$ cat src/rtl/pipe_cla_adder.sv
// Pipelined carry-lookahead adder/subtractor: one BLOCK-bit CLA slice per stage,
// with the carry handed between stages through registers.
module pipe_cla_adder #(
    parameter int WIDTH = 64,
    parameter int BLOCK = 16,
    parameter int TAG_W = 4
) (
    input  logic             clock,
    input  logic             reset,
    input  logic             in_valid,
    output logic             in_ready,
    input  logic [WIDTH-1:0] in_x,
    input  logic [WIDTH-1:0] in_y,
    input  logic             in_sub,
    input  logic [TAG_W-1:0] in_tag,
    output logic             out_valid,
    input  logic             out_ready,
    output logic [WIDTH-1:0] out_sum,
    output logic             out_cout,
    output logic             out_ovf,
    output logic             out_zero,
    output logic [TAG_W-1:0] out_tag
);

    localparam int NSTAGE = WIDTH / BLOCK;
    localparam int NGRP   = BLOCK / 4;

    // Returns {carry_out, sum}. Group carries and bit carries are both written as
    // flat generate/propagate products so nothing ripples across CLA4 groups.
    function automatic logic [BLOCK:0] cla_slice(
        input logic [BLOCK-1:0] a,
        input logic [BLOCK-1:0] b,
        input logic             cin
    );
        logic [BLOCK-1:0] g, p, s;
        logic [NGRP-1:0]  gg, gp;
        logic [NGRP:0]    gc;
        logic             c, pp;
        g  = a & b;
        p  = a ^ b;
        s  = '0;
        gg = '0;
        gp = '0;
        gc = '0;
        for (int j = 0; j < NGRP; j++) begin
            gg[j] = 1'b0;
            gp[j] = 1'b1;
            for (int i = 0; i < 4; i++) begin
                gg[j] = g[4*j+i] | (p[4*j+i] & gg[j]);
                gp[j] = gp[j] & p[4*j+i];
            end
        end
        gc[0] = cin;
        for (int j = 0; j < NGRP; j++) begin
            c  = gg[j];
            pp = gp[j];
            for (int i = j - 1; i >= 0; i--) begin
                c  = c | (pp & gg[i]);
                pp = pp & gp[i];
            end
            gc[j+1] = c | (pp & cin);
        end
        for (int j = 0; j < NGRP; j++) begin
            for (int i = 0; i < 4; i++) begin
                c  = 1'b0;
                pp = 1'b1;
                for (int m = i - 1; m >= 0; m--) begin
                    c  = c | (pp & g[4*j+m]);
                    pp = pp & p[4*j+m];
                end
                c = c | (pp & gc[j]);
                s[4*j+i] = p[4*j+i] ^ c;
            end
        end
        return {gc[NGRP], s};
    endfunction

    // Rank 0 is the conditioned operand register; rank k holds slices 0..k-1.
    logic [NSTAGE:0]  vld_q, vld_d;
    logic [NSTAGE:0]  c_q, c_d;
    logic [WIDTH-1:0] x_q   [NSTAGE+1];
    logic [WIDTH-1:0] x_d   [NSTAGE+1];
    logic [WIDTH-1:0] y_q   [NSTAGE+1];
    logic [WIDTH-1:0] y_d   [NSTAGE+1];
    logic [WIDTH-1:0] sum_q [NSTAGE+1];
    logic [WIDTH-1:0] sum_d [NSTAGE+1];
    logic [TAG_W-1:0] tag_q [NSTAGE+1];
    logic [TAG_W-1:0] tag_d [NSTAGE+1];
    logic [BLOCK:0]   slice_res [NSTAGE];
    logic             adv;

    assign adv      = !vld_q[NSTAGE] || out_ready;
    assign in_ready = adv;

    always_comb begin
        for (int k = 0; k < NSTAGE; k++) begin
            slice_res[k] = cla_slice(x_q[k][k*BLOCK +: BLOCK], y_q[k][k*BLOCK +: BLOCK], c_q[k]);
        end
    end

    always_comb begin
        vld_d = vld_q;
        c_d   = c_q;
        x_d   = x_q;
        y_d   = y_q;
        sum_d = sum_q;
        tag_d = tag_q;
        if (adv) begin
            vld_d[0] = in_valid;
            x_d[0]   = in_x;
            y_d[0]   = in_sub ? ~in_y : in_y;
            c_d[0]   = in_sub;
            tag_d[0] = in_tag;
            for (int k = 1; k <= NSTAGE; k++) begin
                vld_d[k] = vld_q[k-1];
                x_d[k]   = x_q[k-1];
                y_d[k]   = y_q[k-1];
                tag_d[k] = tag_q[k-1];
                sum_d[k] = sum_q[k-1];
                sum_d[k][(k-1)*BLOCK +: BLOCK] = slice_res[k-1][BLOCK-1:0];
                c_d[k]   = slice_res[k-1][BLOCK];
            end
        end
        sum_d[0] = '0;
    end

    always_ff @(posedge clock) begin
        if (!reset) begin
            vld_q <= '0;
        end else begin
            vld_q <= vld_d;
        end
    end

    always_ff @(posedge clock) begin
        c_q   <= c_d;
        x_q   <= x_d;
        y_q   <= y_d;
        sum_q <= sum_d;
        tag_q <= tag_d;
    end

    // Data ranks are not reset, so every output is masked by the final valid.
    assign out_valid = vld_q[NSTAGE];
    assign out_sum   = out_valid ? sum_q[NSTAGE] : '0;
    assign out_tag   = out_valid ? tag_q[NSTAGE] : '0;
    assign out_cout  = out_valid & c_q[NSTAGE];
    assign out_zero  = out_valid & ~|sum_q[NSTAGE];
    assign out_ovf   = out_valid
                     & (x_q[NSTAGE][WIDTH-1] == y_q[NSTAGE][WIDTH-1])
                     & (sum_q[NSTAGE][WIDTH-1] != x_q[NSTAGE][WIDTH-1]);

endmodule

$ cat config.mk
export PLATFORM = ihp-sg13g2
export DESIGN_NAME = pipe_cla_adder
export DESIGN_NICKNAME = d
export VERILOG_FILES = /design/src/rtl/pipe_cla_adder.sv
export SDC_FILE = /design/constraint.sdc
export NUM_CORES = 1
export LEC_CHECK = 0
export BUFFER_PORTS_ARGS = -buffer_cell sg13g2_buf_4
export CORE_UTILIZATION = 53
export DETAILED_ROUTE_END_ITERATION = 6
export PLACE_DENSITY_LB_ADDON = 0.15
export SLEW_MARGIN = 5
export SYNTH_ARGS = -nofsm -noshare
export SYNTH_HDL_FRONTEND = slang
export SYNTH_SLANG_ARGS = --single-unit
$ cat constraint.sdc
create_clock -name clock -period 2 [get_ports clock]
set_clock_uncertainty 0.05 [all_clocks]
set_input_delay 0.3 -clock clock [delete_from_list [all_inputs] [get_ports clock]]
set_output_delay 0.3 -clock clock [all_outputs]
set_load 0.03 [all_outputs]
==> results of run 1 <==
[cells by family after synthesis]
family / synth area share
flip-flops: 0.5921
multiplexers: 0.1542
other: 0.0001713
AO/OA/AOI/OAI: 0.06420
buffers and inverters: 0.03983
AND/OR/NAND/NOR: 0.08369
XOR/XNOR: 0.06579
[per-stage QoR]
stage / setup slack [ps] / setup TNS [ps] / cells / instance area [um^2]
floorplan: 0.4646 / 0 / 2511 / 46070
global placement: 22.32 / 0 / 2691 / 48890
detailed placement: -111.3 / -574.9 / 2691 / 48890
CTS: -19.85 / -19.85 / 2779 / 52670
global route: -171.6 / -1329 / 2792 / 52900
finish: -14.28 / -14.28 / 2792 / 52900
[repair_timing]
item | in CTS | in global routing
setup buffers | 7 | 13
pin swaps | 9 | 43
endpoints found under the hold margin | 0 | 0
setup endpoints to repair | 13 | 18
gates resized for setup | 9 | 44
[worst paths after layout]
path	start	end	slack, ps
hold reg to reg	sum_q[197]	sum_q[197]	230
hold / removal	reset	vld_q[4]	110
setup reg to reg	c_q[0]	c_q[1]	-10
setup / recovery	c_q[0]	c_q[1]	-10
[final cells by class]
cell class                      instances  area, um^2
Clock buffer                           81        3674
Multi-Input combinational cell       1260       15720
Tie cell                              512        3716
Sequential cell                       512       25120
Inverter                               30       163.3
Fill cell                            3572       26050
Timing Repair Buffer                  397        4503
[worst max-delay path, delay by kind of cell (launching register included)]
family	cells	cell delay, ps
and+or+nand+nor	2	280
buffers and inverters	1	130
AOI/OAI and AO/OA	10	1240
DFF	1	190
[power by group]
| part | switching [mW] | total (mW) | internal, mW |
|---|---|---|---|
| clock network | 2.89 | 8.77 | 5.88 |
| registers | 0.841 | 16.7 | 15.9 |
| logic | 0.944 | 2.23 | 1.28 |
| total | 4.67 | 27.7 | 23.0 |
[sequential cells by signal, indices dropped and copies added, names as in the netlist]
register,count
c_q,5
y_q,161
x_q,161
tag_q,20
vld_q,5
sum_q,160
[placed cells by master (no fill, tap or decap), types with 34 or more instances in the layout]
master / instances
buf_1: 157
nor2_1: 129
a21oi_1: 120
tiehi: 512
xnor2_1: 158
and2_1: 87
buf_4: 210
mux2_1: 360
xor2_1: 34
nand2_1: 108
buf_16: 81
dfrbpq_1: 489
o21ai_1: 107
[routing by layer]
metal	global-route usage	vias to the layer above	wire (um)
Metal5	0	-	18
Metal4	0.001726	2	1221
Metal3	0.1253	182	26690
Metal2	0.2205	6263	37830
Metal1	-	8244	-
==> flow_summary.yaml, run 1 <==
outcome:
  outcome: "complete, but fails checks"
  violations: "fanout limit, setup timing"
setup_path:
  arrival_ps: 2150
  end_kind: "flip-flop"
  cp_common_cell: "o21ai_1"
  start_kind: "flip-flop"
  path_class: "flip-flop to flip-flop"
  critPathSlowestCell: "or3_1"
  reg2reg_depth: 13
  max_stage_delay_ps: 200
  crit_chain: "a21o_1 -> o21ai_1 -> o21ai_1 -> a221oi_1 -> or3_1 -> a221oi_1 -> nor3_2 -> a221oi_1 -> o21ai_1 -> a221oi_1 -> buf_2 -> o21ai_1 -> o21ai_1"
  path_max_fanout: 3
  crit_required_ps: 2130
final_layout:
  diodes: 0
  syn2layout_area_growth_pct: 24.88
  drive_gt1_frac: 0.1325
  final_core_util: 0.6701
  final_nets: 2931
global_route:
  grt_pass1_vias: 15560
  grt_start_max_net_pins: 17
  antenna_found_initial: 0
  grt_first_pass_wirelength_mm: 103.1
  grt_usage: 0.08445
  overflow: 0
synth:
  synth_top_cell_by_area: "dfrbpq_1"
  yosys_warnings: 1
  synth.top_cell.area_share: 0.5921
  synth_area_per_cell_um2: 21.18
  synthCells: 2000
  ys_seq_area_frac: 0.5921
  synthFlopType: "dfrbpq_1"
  synth_cell_type_count: 31
  ys_top_cells_by_area: "dfrbpq_1, mux2_1, xnor2_1"
  synth_area_um2: 42360
  synth_seq_cells: 512
  synth_commonest_cells: "dfrbpq_1, mux2_1, buf_1"
  synth.most_common_cell: "dfrbpq_1"
clock_network:
  htree_levels: 4
  cts_buffer_depth: 3
  cts_tree: "done"
  cts_hold_buf: 0
  path_clk_slew_ps: 20
  insertion_delay_ps: 310
  cts.sinks: 512
  cts-root-buf: "buf_16"
  numCtsBuffers: 81
drt:
  drc_errors: 0
  wl_mm: 65.76
  via_count: 14690
  dr.pass1.iters: 5
  via_per_inst: 5.262
  drt_iter0_drc: 650
  ant_nets: 0
  avgRoutedWirePerCell_um: 23.55
job:
  cap_violations: 0
floorplan:
  die-width_um: 317.7
  coreArea_um2: 78950
  start_util: 0.5366
  tap_cells: 0
  ioPinCount: 210
  num_rows: 74
  die_h_um: 317.7
  fp.dieArea_um2: 100900
pwr:
  p_leak_nw: 2042
  ir_drop_mv: 6.070
  total_power_mw: 27.70
  power_density_nw_per_um2: 523.6
timing:
  fin_crit_ps: 2014
  post-route-period-util: 1.007
  tightest_slew_ps: 286.6
  slew_headroom: 0.8857
  finalHoldViolations: 0
  max_freq_mhz: 496.5
  finalMaxSlewViolations: 0
  whs_ps: 106.1
  setup_viol: 1
  drv_fanout: 1
  layout_setup_ws_ps: -14.28
  rsz0062_at_grt: "yes"
min_path:
  hp-class: "input port to flip-flop"
  hold_depth: 3
placement:
  place.gp.congestion: 0.5202
  port_buffers: 209
  dp_hpwl_mm: 51.11
Power figures use the tool's default switching activity.
==> run 2: changes to the inputs <==
--- a/config.mk
+++ b/config.mk
@@ -9,7 +9,8 @@
 export CORE_UTILIZATION = 53
 export DETAILED_ROUTE_END_ITERATION = 6
 export PLACE_DENSITY_LB_ADDON = 0.15
-export SLEW_MARGIN = 5
+export RECOVER_POWER = 25
+export SLEW_MARGIN = 20
 export SYNTH_ARGS = -nofsm -noshare
 export SYNTH_HDL_FRONTEND = slang
 export SYNTH_SLANG_ARGS = --single-unit
==> run 2 against run 1 <==
Non-clock buffer count did not move. Largest power group unchanged. Maximum frequency barely moved. Largest cell class unchanged. Critical path type unchanged. Final cell count did not move. Count of clock-buffer cells in the layout did not move. Clock power barely moved. Critical path depth did not move. Register-to-register slack barely moved. Die area did not move. The run still ends with fanout limit, setup timing unresolved. Hold slack barely moved. Sequential power barely moved. Total power barely moved.
==> flow_summary.yaml, run 2 (synthesis gave the netlist of run 1 again) <==
outcome:
  outcome: "complete, but fails checks"
  violations: "fanout limit, setup timing"
drt:
  via_count: 14680
  drt_iter0_drc: 678
  wl_mm: 65.77
  avgRoutedWirePerCell_um: 23.56
  drc_errors: 0
  ant_nets: 0
  via_per_inst: 5.258
  dr.pass1.iters: 5
final_layout:
  drive_gt1_frac: 0.1214
  num-fill-cells: 3593
  register_area_um2: 25120
  final_cell_mix: "tiehi, dfrbpq_1, mux2_1"
  reg_top3: "x_q: 161 flops, y_q: 161 flops, sum_q: 160 flops"
  diodes: 0
  syn2layout_area_growth_pct: 24.47
  multi_input_area_um2: 15720
  final_common_cell: "tiehi"
  fin_cells: 2792
  final_nets: 2931
floorplan:
  coreArea_um2: 78950
  fp.dieArea_um2: 100900
  ioPinCount: 210
  start_util: 0.5366
  die-width_um: 317.7
  tap_cells: 0
  die_h_um: 317.7
  num_rows: 74
setup_path:
  reg2reg_from: "c_q[0]"
  start_kind: "flip-flop"
  arrival_ps: 2150
  max_stage_delay_ps: 210
  critPathSlowestCell: "or3_1"
  crit_required_ps: 2130
  path_class: "flip-flop to flip-flop"
  startpoint: "c_q[0]"
  path_max_fanout: 3
  cp_num_buf_inv: 1
  path_delay_family: "compound AO/OA/AOI/OAI gates"
  end_kind: "flip-flop"
  crit_chain: "a21o_1 -> o21ai_1 -> o21ai_1 -> a221oi_1 -> or3_1 -> a221oi_1 -> nor3_2 -> a221oi_1 -> o21ai_1 -> a221oi_1 -> buf_2 -> o21ai_1 -> o21ai_1"
  cp_common_cell: "o21ai_1"
min_path:
  hp-start: "reset"
  hp-class: "input port to flip-flop"
clock_network:
  path_clk_slew_ps: 20
  insertion_delay_ps: 310
  htree_levels: 4
  numCtsBuffers: 81
  cts_tree: "done"
  cts_hold_buf: 0
  cts.sinks: 512
  cts-root-buf: "buf_16"
  cts_buffer_depth: 3
placement:
  dp_hpwl_mm: 51.11
  port_buffers: 209
  pre_cts_ws_ps: -111.3
  place.gp.congestion: 0.5202
  dp.cells: 2691
global_route:
  antenna_found_initial: 0
  grt_start_max_net_pins: 17
  grt_usage: 0.08445
  grt_first_pass_wirelength_mm: 103.1
  overflow: 0
  grt_pass1_vias: 15560
timing:
  drv_fanout: 1
  finalHoldViolations: 0
  layout_setup_ws_ps: -13.02
  rsz0062_at_grt: "yes"
  post-route-period-util: 1.007
  max_freq_mhz: 496.8
  finalMaxSlewViolations: 0
  tightest_slew_ps: 331.4
  whs_ps: 105.9
  slew_headroom: 0.8678
  setup_viol: 1
  fin_crit_ps: 2013
pwr:
  power_density_nw_per_um2: 525.3
  ir_drop_mv: 6.045
  p_leak_nw: 2046
job:
  cap_violations: 0
-- run 2: tightest hold or removal path, stage by stage --
cell and delay, ps:
buf_4 70, o21ai_1 40, inv_1 30
-- run 2: per-stage QoR --
step	cell area (um^2)	TNS, ps	power (mW)	util
floorplan	46070	0	18.18	-
global route	52730	-2285	28.63	0.6679
CTS	52670	-19.85	27.80	0.6672
global placement	48890	0	18.81	0.6193
finish	52730	-13.02	27.70	0.6679
detailed placement	48890	-574.9	18.94	0.6193
-- run 2: power breakdown --
| part | internal, mW | total [mW] | switching (mW) |
|---|---|---|---|
| Combinational | 1.28 | 2.22 | 0.944 |
| Clock | 5.88 | 8.77 | 2.89 |
| Sequential | 15.9 | 16.7 | 0.844 |
| Total | 23.0 | 27.7 | 4.68 |
-- run 2: repair_timing --
action,in CTS,in global routing
pin swaps,9,43
gates resized for setup,9,44
setup buffers,7,13
setup endpoints to repair,13,18
-- run 2: worst paths after layout --
kind / depth (start not counted) / slack (ps) / end
hold / removal: 3 / 110 / vld_q[4]
hold reg to reg: 2 / 230 / sum_q[198]
setup / recovery: 13 / -10 / c_q[1]
setup reg to reg: 13 / -10 / c_q[1]
-- run 2: final cells by class --
type | count | share of cell area
multi-input cells | 1260 | 0.2981
clock buffers | 81 | 0.06968
flip-flops and latches | 512 | 0.4765
inverters | 30 | 0.003097
repair buffers | 397 | 0.08217
tie cells | 512 | 0.07047
-- run 2: per-layer routing --
layer   GRT usage  wire length [um]
Metal3     0.1253             26700
Metal2     0.2205             37940
Metal4   0.001726              1112
Metal5          0                18
==> run 3: changes to the inputs <==
==> constraint.sdc (replaced) <==
create_clock -name clock -period 2 [get_ports clock]
set_clock_uncertainty 0.05 [all_clocks]
set_input_delay 0 -clock clock [delete_from_list [all_inputs] [get_ports clock]]
set_output_delay 0 -clock clock [all_outputs]
set_load 0.03 [all_outputs]
==> run 3 against run 2 <==
Hold slack worse by 60 ps. Worst setup slack worse by 170 ps. Sequential share of layout area down 1.9 points. Critical endpoint is now sum_q[207]. The flow still finishes with violations (fanout limit, setup timing). Combinational power increased by 9.5%.
==> flow_summary.yaml, run 3 (synthesis gave the netlist of run 1 again) <==
outcome:
  outcome: "complete, but fails checks"
  violations: "fanout limit, setup timing"
drt:
  via_count: 15520
  avgRoutedWirePerCell_um: 23.50
  wl_metal4_mm: 1.462
  wl_mm: 69.48
  ant_nets: 0
  routed-wl-metal3_mm: 27.70
  via_per_inst: 5.247
  drt-metal2-wl_mm: 40.32
  dr.pass1.iters: 5
  drc_errors: 0
  drt_iter0_drc: 594
job:
  cap_violations: 0
final_layout:
  final_common_cell: "tiehi"
  diodes: 0
  num-fill-cells: 3379
  syn2layout_area_growth_pct: 29.61
  final_nets: 3096
  register_area_um2: 25110
  reg_top3: "x_q: 161 flops, y_q: 161 flops, sum_q: 160 flops"
  fin_cells: 2957
  final_core_util: 0.6955
  drive_gt1_frac: 0.1028
  final_cell_mix: "tiehi, dfrbpq_1, mux2_1"
  multi_input_area_um2: 15700
floorplan:
  coreArea_um2: 78950
  die-width_um: 317.7
  start_util: 0.5366
  die_h_um: 317.7
  ioPinCount: 210
  tap_cells: 0
  num_rows: 74
  fp.dieArea_um2: 100900
clock_network:
  cts-root-buf: "buf_16"
  insertion_delay_ps: 310
  htree_levels: 4
  cts.sinks: 512
  path_clk_slew_ps: 20
  numCtsBuffers: 81
  cts_tree: "done"
  cts_buffer_depth: 3
timing:
  layout_setup_ws_ps: -183.4
  tns_ps: -546.4
  setup_viol: 7
  finalMaxSlewViolations: 0
  slew_headroom: 0.8816
  finalHoldViolations: 0
  fin_crit_ps: 2183
  max_freq_mhz: 458.0
  tightest_slew_ps: 296.9
  drv_fanout: 1
  post-route-period-util: 1.092
  rsz0062_at_grt: "yes"
min_path:
  hp-class: "input port to flip-flop"
placement:
  dp_hpwl_mm: 51.79
  pre_cts_ws_ps: -96.30
  dp.cells: 2696
  port_buffers: 209
  place.gp.congestion: 0.5160
global_route:
  antenna_found_initial: 0
  grt_first_pass_wirelength_mm: 109.0
  grt_start_max_net_pins: 17
  grt_usage: 0.08906
  overflow: 0
  grt_pass1_vias: 16400
setup_path:
  path_max_fanout: 3
  end_kind: "flip-flop"
  crit_required_ps: 2130
  start_kind: "flip-flop"
  arrival_ps: 2310
  path_class: "flip-flop to flip-flop"
pwr:
  p_leak_nw: 1966
  power_density_nw_per_um2: 508.3
  ir_drop_mv: 10.36
==> run 3: cell types whose count changed in the layout (fill, tap and decap cells not counted), sizes merged <==
cell | previous run | this run
dlygate4sd3 | 0 | 136
buf | 478 | 507
==> run 3: cell type report <==
type,count,share of cell area
clock buffers,81,0.06692
inverters,30,0.003007
multi-input cells,1260,0.2859
flip-flops and latches,512,0.4574
tie cells,512,0.06768
repair buffers,562,0.1191
==> run 3: critical path: stages (launching register included) <==
cell      delay, ps
dfrbpq_2        190
a21o_1          110
o21ai_1         100
o21ai_1         180
a221oi_1        100
or3_1           200
a221oi_1        190
nor3_2           90
a221oi_1        180
o21ai_1         130
a221oi_1        220
buf_1           130
xnor2_1          80
o21ai_1         100
==> run 3: what timing repair did <==
| item | CTS | global route |
|---|---|---|
| hold buffers | 136 | 0 |
| gates resized for setup | 11 | 36 |
| setup endpoints to repair | 9 | 18 |
| setup buffers | 32 | 17 |
| endpoints found under the hold margin | 137 | 0 |
| pin swaps | 12 | 57 |
==> run 3: report_power, final <==
| part | switching, mW | internal (mW) |
|---|---|---|
| sequential | 0.833 | 15.9 |
| clock | 2.91 | 5.88 |
| combinational | 0.992 | 1.44 |
==> run 3: final timing paths <==
kind             from          to  slack, ps  depth (start not counted)
max          y_q[256]  sum_q[207]       -180                         13
max reg2reg  y_q[256]  sum_q[207]       -180                         13
min            in_sub      c_q[0]         50                          3
min reg2reg  x_q[235]    x_q[171]        230                          2
==> run 3: routing by layer <==
metal,GRT usage,up-vias,share of wire
Metal1,-,8587,-
Metal4,0.0008839,0,0.021
Metal2,0.2366,6718,0.58
Metal3,0.1297,211,0.40
Metal5,0,-,0
==> run 3: metrics by stage <==
step | instance area (um^2) | hold slack [ps] | power [mW]
after floorplan | 46070 | 45.57 | 18.18
after global placement | 49020 | 124.4 | 18.82
after detailed placement | 49020 | 130.1 | 18.95
after CTS | 55190 | 2.864 | 28.02
after global routing | 54910 | 26.63 | 28.85
final | 54910 | 46.07 | 27.91
